--- config.mk ---
export PLATFORM = ihp-sg13g2
export DESIGN_NAME = seg_scan_driver
export DESIGN_NICKNAME = d
export VERILOG_FILES = /design/src/rtl/seg_scan_driver.sv
export SDC_FILE = /design/constraint.sdc
export NUM_CORES = 1
export LEC_CHECK = 0
export ABC_AREA = 1
export BUFFER_PORTS_ARGS = -buffer_cell sg13g2_buf_2
export CAP_MARGIN = 20
export CORE_UTILIZATION = 50
export CTS_CLUSTER_SIZE = 6
export DETAILED_ROUTE_END_ITERATION = 7
export PLACE_DENSITY = 0.74
export SYNTH_ARGS = -nofsm -noshare
export SYNTH_HDL_FRONTEND = slang
export SYNTH_SLANG_ARGS = --single-unit
--- constraint.sdc ---
create_clock -name clk -period 2.2 [get_ports clk]
set_input_delay 0.11 -clock clk [delete_from_list [all_inputs] [get_ports clk]]
set_output_delay 0.11 -clock clk [all_outputs]
set_load 0.01 [all_outputs]
--- src/rtl/seg_scan_driver.sv ---
// seg_scan_driver: time-multiplexed common-anode seven-segment scanner with blanking, PWM dimming and frame snapshots
module seg_scan_driver #(
    parameter int NUM_DIGITS = 4,
    parameter int DWELL_CYCLES = 1024,
    parameter int BLANK_CYCLES = 16,
    parameter int BRIGHT_BITS = 3
) (
    input  logic                          clk,
    input  logic                          rst,
    input  logic [8*NUM_DIGITS-1:0]       segValues,
    input  logic [NUM_DIGITS-1:0]         digit_en,
    input  logic [BRIGHT_BITS-1:0]        brightness,
    output logic [NUM_DIGITS-1:0]         an,
    output logic [7:0]                    seg,
    output logic [$clog2(NUM_DIGITS)-1:0] digit_idx,
    output logic                          frame_start
);
    localparam int SW = $clog2(NUM_DIGITS);
    localparam int CW = $clog2(DWELL_CYCLES);
    localparam int TW = CW + 1;
    localparam int BW = BLANK_CYCLES > 1 ? $clog2(BLANK_CYCLES) : 1;
    localparam logic [TW-1:0] STEP = TW'(DWELL_CYCLES >> BRIGHT_BITS);
    localparam logic [CW-1:0] DLAST = CW'(DWELL_CYCLES - 1);
    localparam logic [BW-1:0] BLAST = BW'(BLANK_CYCLES > 0 ? BLANK_CYCLES - 1 : 0);
    localparam logic [SW-1:0] SLAST = SW'(NUM_DIGITS - 1);
    typedef enum logic {DRIVE, BLANK} state_t;
    state_t state;
    logic [SW-1:0] slot, nslot;
    logic [CW-1:0] cnt;
    logic [BW-1:0] bcnt;
    logic [8*NUM_DIGITS-1:0] sh_seg, cur_seg;
    logic [NUM_DIGITS-1:0] sh_en, cur_en;
    logic [BRIGHT_BITS-1:0] sh_br, cur_br;
    logic snap, lit;
    always_comb begin
        snap = state == DRIVE && slot == '0 && cnt == '0;
        cur_seg = snap ? segValues : sh_seg;
        cur_en = snap ? digit_en : sh_en;
        cur_br = snap ? brightness : sh_br;
        lit = state == DRIVE && cur_en[slot] && (&cur_br || TW'(cnt) < TW'(cur_br) * STEP);
        nslot = slot == SLAST ? '0 : slot + SW'(1);
    end
    always_ff @(posedge clk or posedge rst) begin
        if (rst) begin
            state <= DRIVE;
            slot <= '0;
            cnt <= '0;
            bcnt <= '0;
            sh_seg <= '1;
            sh_en <= '1;
            sh_br <= '1;
            an <= '1;
            seg <= 8'hFF;
            digit_idx <= '0;
            frame_start <= 1'b0;
        end else begin
            if (snap) begin
                sh_seg <= segValues;
                sh_en <= digit_en;
                sh_br <= brightness;
            end
            an <= lit ? ~(NUM_DIGITS'(1) << slot) : '1;
            seg <= lit ? cur_seg[8*slot +: 8] : 8'hFF;
            digit_idx <= slot;
            frame_start <= snap;
            if (state == DRIVE) begin
                cnt <= cnt == DLAST ? '0 : cnt + CW'(1);
                if (cnt == DLAST) begin
                    if (BLANK_CYCLES > 0) state <= BLANK;
                    else slot <= nslot;
                end
            end else begin
                bcnt <= bcnt == BLAST ? '0 : bcnt + BW'(1);
                if (bcnt == BLAST) begin
                    state <= DRIVE;
                    slot <= nslot;
                end
            end
        end
    end
endmodule
--- ihp-sg13g2_excerpts/config.mk ---
# From ihp-sg13g2/config.mk (excerpt)
# The design's config.mk overrides what is set with ?=.
export DONT_USE_CELLS += \
sg13g2_lgcp_1 \
sg13g2_sighold \
sg13g2_slgcp_1 \
sg13g2_dfrbp_2
export MIN_ROUTING_LAYER    ?= Metal2
export MAX_ROUTING_LAYER    ?= Metal5
--- ihp-sg13g2_excerpts/tech.lef ---
# From ihp-sg13g2/lef/sg13g2_tech.lef (excerpt)
LAYER Metal1
  TYPE ROUTING ;
  DIRECTION HORIZONTAL ;
  PITCH 0.42 ;
  WIDTH 0.16 ;
END Metal1
LAYER Metal2
  TYPE ROUTING ;
  DIRECTION VERTICAL ;
  PITCH 0.48 ;
  WIDTH 0.20 ;
END Metal2
LAYER Metal3
  TYPE ROUTING ;
  DIRECTION HORIZONTAL ;
  PITCH 0.42 ;
  WIDTH 0.20 ;
END Metal3
LAYER Metal4
  TYPE ROUTING ;
  DIRECTION VERTICAL ;
  PITCH 0.48 ;
  WIDTH 0.20 ;
END Metal4
LAYER Metal5
  TYPE ROUTING ;
  DIRECTION HORIZONTAL ;
  PITCH 0.42 ;
  WIDTH 0.20 ;
END Metal5
# From ihp-sg13g2/lef/sg13g2_stdcell.lef (excerpt)
SITE CoreSite
  CLASS CORE ;
  SIZE 0.48 BY 3.78 ;
END CoreSite
--- ihp-sg13g2_excerpts/setRC.tcl ---
# From ihp-sg13g2/setRC.tcl (excerpt)
# kohm/um and pF/um, for estimates until the routed wires are extracted.
set_layer_rc -layer Metal2 -resistance 2.53519E-03 -capacitance 1.69121E-04
set_layer_rc -layer Metal3 -resistance 1.54329E-03 -capacitance 1.82832E-04
set_layer_rc -layer Metal4 -resistance 6.31424E-04 -capacitance 1.66454E-04
set_layer_rc -layer Metal5 -resistance 6.84051E-04 -capacitance 8.57431E-05
set_wire_rc -signal -resistance 2.07259E-03 -capacitance 1.73072E-04
set_wire_rc -clock -resistance 2.48603E-03 -capacitance 1.44812E-04
--- ihp-sg13g2_excerpts/cells.lib ---
/* An excerpt, not the whole library; the values are those that the flow read. Cells: for some kinds
   of gate, the type with the most total area after synthesis. Some cells of the worst setup path
   after synthesis are included. Some of that path's arcs have their delay table, in full.
   Everything else is left out. */
/* ihp-sg13g2/lib/sg13g2_stdcell_typ_1p20V_25C.lib */
library (sg13g2_stdcell_typ_1p20V_25C) {
  delay_model : table_lookup;
  capacitive_load_unit (1,pf);
  leakage_power_unit : "1pW";
  time_unit : "1ns";
  voltage_unit : "1V";
  nom_temperature : 25;
  nom_voltage : 1.2;
  operating_conditions (sg13g2_stdcell_typ_1p20V_25C) {
    process : 1;
    temperature : 25;
    voltage : 1.2;
  }
  lu_table_template (TIMING_DELAY_7x7ds1) {
    variable_1 : input_net_transition;
    variable_2 : total_output_net_capacitance;
  }
  cell (sg13g2_buf_2) {
    area : 9.072;
    pin (X) {
      direction : "output";
      function : "A";
      max_capacitance : 0.6;
      timing () {
        related_pin : "A";
        timing_sense : positive_unate;
        timing_type : combinational;
        cell_rise (TIMING_DELAY_7x7ds1) {
          index_1 ("0.0186, 0.0966, 0.174, 0.3294, 0.6408, 1.263, 2.5074");
          index_2 ("0.001, 0.0468, 0.078, 0.1296, 0.216, 0.36, 0.6");
          values ( \
            "0.0560683, 0.126202, 0.169967, 0.241918, 0.362315, 0.562233, 0.895548", \
            "0.0935084, 0.164723, 0.20844, 0.280341, 0.400506, 0.601202, 0.934418", \
            "0.117733, 0.190429, 0.234213, 0.306203, 0.42641, 0.626761, 0.960431", \
            "0.152792, 0.229717, 0.272788, 0.344359, 0.46425, 0.664215, 0.997503", \
            "0.200937, 0.287749, 0.330368, 0.401223, 0.520785, 0.719891, 1.05289", \
            "0.26609, 0.368462, 0.411913, 0.48229, 0.601108, 0.800279, 1.13212", \
            "0.354724, 0.48041, 0.528316, 0.600564, 0.719995, 0.917843, 1.24889" \
          );
        }
      }
    }
    pin (A) {
      direction : "input";
      capacitance : 0.00261926;
    }
  }
  cell (sg13g2_dfrbpq_1) {
    area : 48.9888;
    cell_leakage_power : 510.516;
    pin (Q) {
      direction : "output";
      function : "IQ";
      max_capacitance : 0.3;
    }
    pin (CLK) {
      direction : "input";
      capacitance : 0.00276968;
    }
    pin (D) {
      direction : "input";
      capacitance : 0.00141962;
    }
    pin (RESET_B) {
      direction : "input";
      capacitance : 0.00508666;
    }
    ff (IQ,IQN) {
      clear : "RESET_B'";
      clocked_on : "CLK";
      next_state : "D";
    }
  }
  cell (sg13g2_nand2_1) {
    area : 7.2576;
    cell_leakage_power : 81.2456;
    pin (Y) {
      direction : "output";
      function : "!(A*B)";
      max_capacitance : 0.3;
    }
    pin (A) {
      direction : "input";
      capacitance : 0.00288593;
    }
    pin (B) {
      direction : "input";
      capacitance : 0.00297812;
    }
  }
  cell (sg13g2_nand2_2) {
    area : 10.8864;
    pin (Y) {
      direction : "output";
      function : "!(A*B)";
      max_capacitance : 0.6;
      timing () {
        related_pin : "A";
        timing_sense : negative_unate;
        timing_type : combinational;
        cell_fall (TIMING_DELAY_7x7ds1) {
          index_1 ("0.0186, 0.0966, 0.174, 0.3294, 0.6408, 1.263, 2.5074");
          index_2 ("0.001, 0.0468, 0.078, 0.1296, 0.216, 0.36, 0.6");
          values ( \
            "0.027759, 0.128487, 0.194985, 0.3049, 0.488909, 0.795165, 1.30555", \
            "0.0486642, 0.169885, 0.237191, 0.347275, 0.531201, 0.837848, 1.34838", \
            "0.0604594, 0.205843, 0.277278, 0.388975, 0.572965, 0.879277, 1.39052", \
            "0.0763355, 0.262417, 0.345925, 0.467489, 0.655471, 0.962134, 1.4726", \
            "0.099341, 0.346731, 0.452737, 0.598365, 0.809961, 1.12933, 1.64114", \
            "0.131764, 0.467953, 0.607116, 0.796369, 1.05556, 1.42464, 1.97195", \
            "0.178595, 0.631576, 0.82412, 1.07624, 1.41814, 1.88283, 2.53313" \
          );
        }
      }
    }
    pin (A) {
      direction : "input";
      capacitance : 0.00559162;
    }
    pin (B) {
      direction : "input";
      capacitance : 0.00571313;
    }
  }
  cell (sg13g2_nor2_1) {
    area : 7.2576;
    cell_leakage_power : 82.9235;
    pin (Y) {
      direction : "output";
      function : "!(A+B)";
      max_capacitance : 0.3;
    }
    pin (A) {
      direction : "input";
      capacitance : 0.00304068;
    }
    pin (B) {
      direction : "input";
      capacitance : 0.00291906;
    }
  }
  cell (sg13g2_nor2_2) {
    area : 10.8864;
    pin (Y) {
      direction : "output";
      function : "!(A+B)";
      max_capacitance : 0.3;
      timing () {
        related_pin : "B";
        timing_sense : negative_unate;
        timing_type : combinational;
        cell_rise (TIMING_DELAY_7x7ds1) {
          index_1 ("0.0186, 0.0966, 0.174, 0.3294, 0.6408, 1.263, 2.5074");
          index_2 ("0.001, 0.0234, 0.039, 0.0648, 0.108, 0.18, 0.3");
          values ( \
            "0.0310609, 0.0993172, 0.144975, 0.219761, 0.344584, 0.552478, 0.899323", \
            "0.0515849, 0.133242, 0.179925, 0.255235, 0.380412, 0.588677, 0.935714", \
            "0.062146, 0.161613, 0.212425, 0.289809, 0.415365, 0.623506, 0.970105", \
            "0.0767924, 0.204997, 0.266687, 0.354271, 0.486423, 0.696637, 1.04305", \
            "0.0960221, 0.26652, 0.346924, 0.456857, 0.612191, 0.839146, 1.19266", \
            "0.121341, 0.34647, 0.454533, 0.599503, 0.797765, 1.07213, 1.46405", \
            "0.153764, 0.45101, 0.594452, 0.790402, 1.05603, 1.41106, 1.90204" \
          );
        }
      }
    }
    pin (A) {
      direction : "input";
      capacitance : 0.00580332;
    }
    pin (B) {
      direction : "input";
      capacitance : 0.00560432;
    }
  }
  cell (sg13g2_o21ai_1) {
    area : 9.072;
    cell_leakage_power : 126.64;
    pin (Y) {
      direction : "output";
      function : "!((A1+A2)*B1)";
      max_capacitance : 0.3;
    }
    pin (A1) {
      direction : "input";
      capacitance : 0.00337155;
    }
    pin (A2) {
      direction : "input";
      capacitance : 0.0033406;
    }
    pin (B1) {
      direction : "input";
      capacitance : 0.00320963;
    }
  }
}
After elaboration in Yosys (flattened, before gate mapping)
Index checks and enable logic that the tools add are counted.
{"block": "op_classes", "bitwise_logic": 2, "muxes": 13, "addsub": 3, "n_mul": 0, "n_reduce_logical": 9, "shift": 2, "n_eq_ne": 3, "n_div": 0, "magnitude_cmp": 2}
{"operator": "$mux 32", "n": 1}
{"operator": "$shiftx 32x6->8", "n": 1}
{"operator": "$mux 4", "n": 3}
{"operator": "$add 10x1->10 const B", "n": 1}
{"operator": "$eq 10x10->1 const B", "n": 1}
{"operator": "$logic_not 10->1", "n": 1}
{"operator": "$lt 10x10->1", "n": 1}
{"operator": "$mux 10", "n": 1}
{"operator": "$mux 8", "n": 1}
{"operator": "$add 4x1->4 const B", "n": 1}
{"operator": "$eq 4x4->1 const B", "n": 1}
{"operator": "$logic_and 1x1->1", "n": 4}
{"operator": "$mux 1", "n": 4}
{"operator": "$not 4->4", "n": 1}
{"operator": "$shl 1x2->4 const A", "n": 1}
{"operator": "$lt 2x3->1 const B", "n": 1}
{"operator": "$mux 3", "n": 1}
{"operator": "$reduce_and 3->1", "n": 1}
{"operator": "$add 2x1->2 const B", "n": 1}
{"operator": "$bmux 1 s2", "n": 1}
{"operator": "$eq 2x2->1 const B", "n": 1}
{"operator": "$logic_not 2->1", "n": 1}
{"operator": "$mux 2", "n": 1}
{"operator": "$reduce_and 2->1", "n": 1}
{"operator": "other kinds (2)", "n": 2}
{"block": "word_totals", "out_inout_bits": 15, "latchBits": 0, "ramBits": 0, "memories": 0, "romBits": 0, "ff_bits": 71, "in_bits": 41}

Depth between registers and ports, before layout
{"block": "depth", "ltp_word": 9, "depth_mapped": 13}

Least setup slack after synthesis
Ideal clock, no wire load.
{"block": "synth_timing", "path_type": "register -> register", "from": "register slot[0]", "to": "register an[1]", "slack_ns": 1.004, "setup_time_ns": 0.126, "synth_period_minus_slack_ns": 1.196, "stages_incl_launch_ff": 13, "arrival_ns": 1.070, "path_cell_list": "dfrbpq_1 -> nor2_2 -> nand2_2 -> nor2b_2 -> nand2_2 -> inv_1 -> buf_2 -> nand2b_1 -> nand3_1 -> nand2_1 -> nor2_2 -> buf_8 -> nor3_1"}
{"block": "synth_via", "elab_chain_cells": 9, "word_cells_on_any_way": 15, "cone_classes": "order compare: 1; shift: 1; mux: 5; bitwise: 1; reduce/logical: 7"}
{"item": "from (decl)", "line": "28", "source": "logic [SW-1:0] slot, nslot;"}
{"item": "from (signal assigned)", "line": "70", "source": "else slot <= nslot;"}
{"item": "from (signal assigned)", "line": "76", "source": "slot <= nslot;"}
{"item": "$logic_not 2->1 *", "line": "36", "source": "snap = state == DRIVE && slot == '0 && cnt == '0;"}
{"item": "$logic_and 1x1->1 * (2 in a row)", "line": "36"}
{"item": "named net snap", "line": "34", "source": "logic snap, lit;"}
{"item": "branches (longest 4 deep; another with $lt 10x10->1)"}
{"item": "$logic_and 1x1->1 *", "line": "40", "source": "lit = state == DRIVE && cur_en[slot] && (&cur_br || TW'(cnt) < TW'(cur_br) * STEP);"}
{"item": "$mux 4 *", "line": "62", "source": "an <= lit ? ~(NUM_DIGITS'(1) << slot) : '1;"}
{"item": "to (signal assigned)", "line": "62"}
{"item": "to (decl)", "line": "13", "source": "output logic [NUM_DIGITS-1:0] an,"}
Mark *: on every way through the listed nets, which the timed path passes. The select of a mux whose other input is x is not followed.
A chain may end at the register's enable or synchronous reset.

Final worst setup path
{"block": "layout_timing", "from": "register slot[0]", "to": "register seg[0]"}
{"block": "layout_via", "elab_chain_cells": 9, "word_cells_on_any_way": 15, "cone_classes": "order compare: 1; shift: 1; mux: 6; reduce/logical: 7"}
{"item": "branches (longest 8 deep; another with $lt 10x10->1)"}
{"item": "$mux 8 *", "line": "63", "source": "seg <= lit ? cur_seg[8*slot +: 8] : 8'hFF;"}
{"item": "to (signal assigned)", "line": "63"}
{"item": "to (decl)", "line": "14", "source": "output logic [7:0] seg,"}
Every way passes the cells marked *. The select of a mux whose other input is x is not followed.

Cells and area after synthesis, for the excerpt's cell types
{"lib_cell": "dfrbpq_1", "n": 71, "area_um2": 3478.2}
{"lib_cell": "nand2_1", "n": 79, "area_um2": 573.4}
{"lib_cell": "nor2_1", "n": 62, "area_um2": 450.0}
{"lib_cell": "o21ai_1", "n": 26, "area_um2": 235.9}
{"lib_cell": "nor2_2", "n": 4, "area_um2": 43.5}
{"lib_cell": "nand2_2", "n": 3, "area_um2": 32.7}
{"lib_cell": "buf_2", "n": 1, "area_um2": 9.1}
{"lib_cell": "other types (18)", "n": 97, "area_um2": 996.1}
{"lib_cell": "all cells", "n": 343, "area_um2": 5818.8}

Cell delays on the worst setup path before layout
Ideal clock, no wire load.
{"block": "synth_launch", "path_type": "register -> register", "launch_clock_arrival_ns": 0.0000}
{"lib_cell": "dfrbpq_1", "arc": "CLK->Q", "edges": "rise->fall", "input_transition_ns": 0.0000, "output_load_pF": 0.0216, "arc_delay_ns": 0.1958}
{"lib_cell": "nor2_2", "arc": "A->Y", "edges": "fall->rise", "input_transition_ns": 0.0737, "output_load_pF": 0.0117, "arc_delay_ns": 0.0903}
{"lib_cell": "nand2_2", "arc": "A->Y", "edges": "rise->fall", "input_transition_ns": 0.0701, "output_load_pF": 0.0055, "arc_delay_ns": 0.0528}
{"lib_cell": "nor2b_2", "arc": "A->Y", "edges": "fall->rise", "input_transition_ns": 0.0384, "output_load_pF": 0.0122, "arc_delay_ns": 0.0701}
{"lib_cell": "nand2_2", "arc": "B->Y", "edges": "rise->fall", "input_transition_ns": 0.0706, "output_load_pF": 0.0112, "arc_delay_ns": 0.0737}
{"lib_cell": "inv_1", "arc": "A->Y", "edges": "fall->rise", "input_transition_ns": 0.0538, "output_load_pF": 0.0121, "arc_delay_ns": 0.0663}
{"lib_cell": "buf_2", "arc": "A->X", "edges": "rise->rise", "input_transition_ns": 0.0622, "output_load_pF": 0.0297, "arc_delay_ns": 0.1214}
{"lib_cell": "nand2b_1", "arc": "B->Y", "edges": "rise->fall", "input_transition_ns": 0.0717, "output_load_pF": 0.0057, "arc_delay_ns": 0.0753}
{"lib_cell": "nand3_1", "arc": "A->Y", "edges": "fall->rise", "input_transition_ns": 0.0522, "output_load_pF": 0.0031, "arc_delay_ns": 0.0426}
{"lib_cell": "nand2_1", "arc": "B->Y", "edges": "rise->fall", "input_transition_ns": 0.0372, "output_load_pF": 0.0055, "arc_delay_ns": 0.0600}
{"lib_cell": "nor2_2", "arc": "B->Y", "edges": "fall->rise", "input_transition_ns": 0.0465, "output_load_pF": 0.0146, "arc_delay_ns": 0.0829}
{"lib_cell": "buf_8", "arc": "A->X", "edges": "rise->rise", "input_transition_ns": 0.0814, "output_load_pF": 0.0435, "arc_delay_ns": 0.1031}
{"lib_cell": "nor3_1", "arc": "B->Y", "edges": "rise->fall", "input_transition_ns": 0.0374, "output_load_pF": 0.0014, "arc_delay_ns": 0.0352}
{"block": "synth_capture", "arrival_ns": 1.0695, "t_required_ns": 2.0740, "slack_ns": 1.0044}

==> run summary <==
Psw: 0.420 mW
Leakage: 306 nW
Max transition margin: 0.904
Die W: 143 µm
Sink Count: 71
Chip Height: 143 µm
Hold buffer count at cts: 35
Num CTS Buffers: 17
Post-synthesis xor/xnor area fraction: 0.0249
Max-fanout violation count: 1
Setup slack, reg-to-reg: 0.53 ns
DRC viols: 0
GRT Metal2 Usage: 0.192
Sequential Power Share: 0.626
Setup violators final: 0
Share of power burned in the clock network: 0.323
Final GP Congestion: 0.471
Post-route antenna net violation count: 0
Initial drt markers: 108
Via count: 2515
Min Clock Period, post-route: 1.67 ns
Wire length per cell: 22.0 µm
Multiplexer area fraction after synthesis: 0
Tapcell Cnt: 0
GRT overflow: 0
Total Routing Usage GR: 0.0762
CTS tree: done
Worst skew pair latency: 0.33 ns
WL final: 10.5 mm
Top Ports: 56
Grt peak-use layer: Metal2
Min Hold Slack: 0.0163 ns
Finished Cell Area: 7340 µm²
Largest net degree at the start of global routing: 17
Crit Path Max Fanout: 8
Longest Clk Path Bufs: 2
Die area: 20400 µm²
Ant diodes: 0
DR vias/cell: 5.28
RSZ-0062 raised after global routing: no
Final nets: 510
Sw frac: 0.149
Hold Crit Class: in -> reg
Final Hold Viols: 0
Sequential-to-total area share from yosys stat: 0.598
VDD IR max: 0.00454 V
#FFs+latches synth: 71
Req. time, crit path: 2.39 ns
Core Area: 11400 µm²
Synth warn: 1
Num rows: 28
Layout fillers: 565
Post-CTS Resized: 0
CTS Root Cell: buf_4
Netlist cell types: 25
Post-synthesis cell count: 343
GRT Metal3 Usage: 0.120
Post-synthesis compound-gate area fraction: 0.0530
# Max-Cap Violations: 0
Slew Viols, Final: 0
Post-Syn Area: 5820 µm²
GR Util Metal4: 0
Arrival time worst endpoint: 1.86 ns
Largest family of logic cells by synthesized area: simple AND/OR/NAND/NOR gates
Setup WS pre-CTS: 0.554 ns
Avg Inst Size Synth: 17.0 µm²
Critical path class: reg -> reg
Logic pwr share: 0.051
H-Tree Depth: 4
Status: finished, violations left
Vias in the first global route: 2749
Post-DP HPWL: 7.91 mm
Synthesized Nets: 384
Period utilisation layout: 0.759
First-pass GRT wire length: 17.2 mm
Port bufs: 55
Worst Setup Start Kind: register
Slew @ Worst Pin: 0.241 ns
Fmax: 599 MHz
Pint: 2.40 mW
Crit path capture type: register
Worst Skew: 0.00313 ns
Post-route setup slack: 0.531 ns
Effective utilization at floorplan: 0.511
Final setup TNS: 0 ns
Violated checks: max-fanout violations
Simple-gate share of the synthesized area: 0.261
Synthesis-to-finish area growth: 26.1%
Post-CTS setup buffer count: 0
PwrDens: 384 nW/µm²
Area post-placement: 6310 µm²
Proportion of layout cells with a drive suffix above 1: 0.183
Clock-pin slew of the registers on the worst-case setup and hold paths: 0.03 ns
Initial antenna violation count: 0
Initial DRT Pass Iterations: 4
## power by group through the flow
stage	logic (mW)	clock network, mW	registers, mW
floorplan	0.0556	0	1.78
global placement	0.102	0	1.78
detailed placement	0.104	0	1.78
CTS	0.142	0.924	1.76
global route	0.158	0.982	1.77
finish	0.143	0.910	1.76
## per-stage QoR
stage / total power, mW / utilization / instances
global placement: 1.88 / 0.554 / 414
detailed placement: 1.88 / 0.554 / 414
global route: 2.91 / 0.645 / 476
finish: 2.82 / 0.645 / 476
CTS: 2.83 / 0.643 / 475
floorplan: 1.84 / - / 343
## cells in the final DEF, fill, tap and decap left out, drive strengths merged, types with 8 or more instances in the layout
cell	instances
nand2b	13
buf	100
o21ai	26
nor3	14
dlygate4sd3	36
nand2	82
dfrbpq	71
xnor2	8
a21oi	8
nor2	66
inv	37
## worst max-delay path, stage by stage, from the launching register on
cell      delay (ns)
dfrbpq_1        0.23
nor2_2          0.12
nand2_2         0.06
nor2b_2         0.08
nand2_2         0.12
buf_1           0.14
buf_1           0.15
buf_1           0.18
o21ai_1         0.16
nor2_1          0.06
nor2_1          0.07
nand2_1         0.05
nor3_1          0.12
## per-layer routing
| metal | share of wire | vias to the layer above | wire length, µm |
|---|---|---|---|
| Metal1 | - | 1384 | - |
| Metal2 | 0.57 | 1104 | 5940 |
| Metal3 | 0.42 | 27 | 4450 |
| Metal5 | 0 | - | 0 |
| Metal4 | 0.0076 | 0 | 80 |
## sequential cells by signal, indices dropped and copies added (netlist names)
register and cells:
an 4, bcnt 4, cnt 10, digit_idx 2, frame_start 1, seg 8
sh_br 3, sh_en 4, sh_seg 32, slot 2, state 1
## synthesized netlist by cell type, drive strengths merged
master / n / area share
a21oi: 8 / 0.012
buf: 12 / 0.037
dfrbpq: 71 / 0.60
inv: 28 / 0.027
nand2: 82 / 0.10
nand2b: 13 / 0.020
nand3: 3 / 0.0047
nand3b: 3 / 0.0065
nand4: 1 / 0.0019
nor2: 66 / 0.085
nor2b: 5 / 0.0084
nor3: 14 / 0.028
nor4: 1 / 0.0019
o21ai: 26 / 0.041
xnor2: 8 / 0.020
xor2: 2 / 0.0050
## cells by family (layout without fill, tap and decap cells)
group / Yosys count / count (layout)
AO/OA/AOI/OAI: 34 / 34
XOR/XNOR: 10 / 10
buffers and inverters: 40 / 173
flip-flops: 71 / 71
AND/OR/NAND/NOR: 188 / 188
## path summary, 6_finish.rpt
path                                end     startpoint  depth (start not counted)
setup reg to reg                 seg[0]        slot[0]                         12
min in group asynchronous         an[0]            rst                          2
setup / recovery                 seg[0]        slot[0]                         12
max in group asynchronous    sh_seg[28]            rst                          5
hold reg to reg            digit_idx[1]        slot[1]                          0
hold / removal                 sh_br[1]  brightness[1]                          4
## final cells by class
class | instances | area [µm²] | share of cell area
clock buffers | 17 | 392 | 0.0534
clock inverters | 9 | 49.0 | 0.00668
multi-input cells | 232 | 1970 | 0.269
inverters | 28 | 154 | 0.0210
flip-flops and latches | 71 | 3480 | 0.474
repair buffers | 119 | 1290 | 0.176
Power figures use the tool's default switching activity.
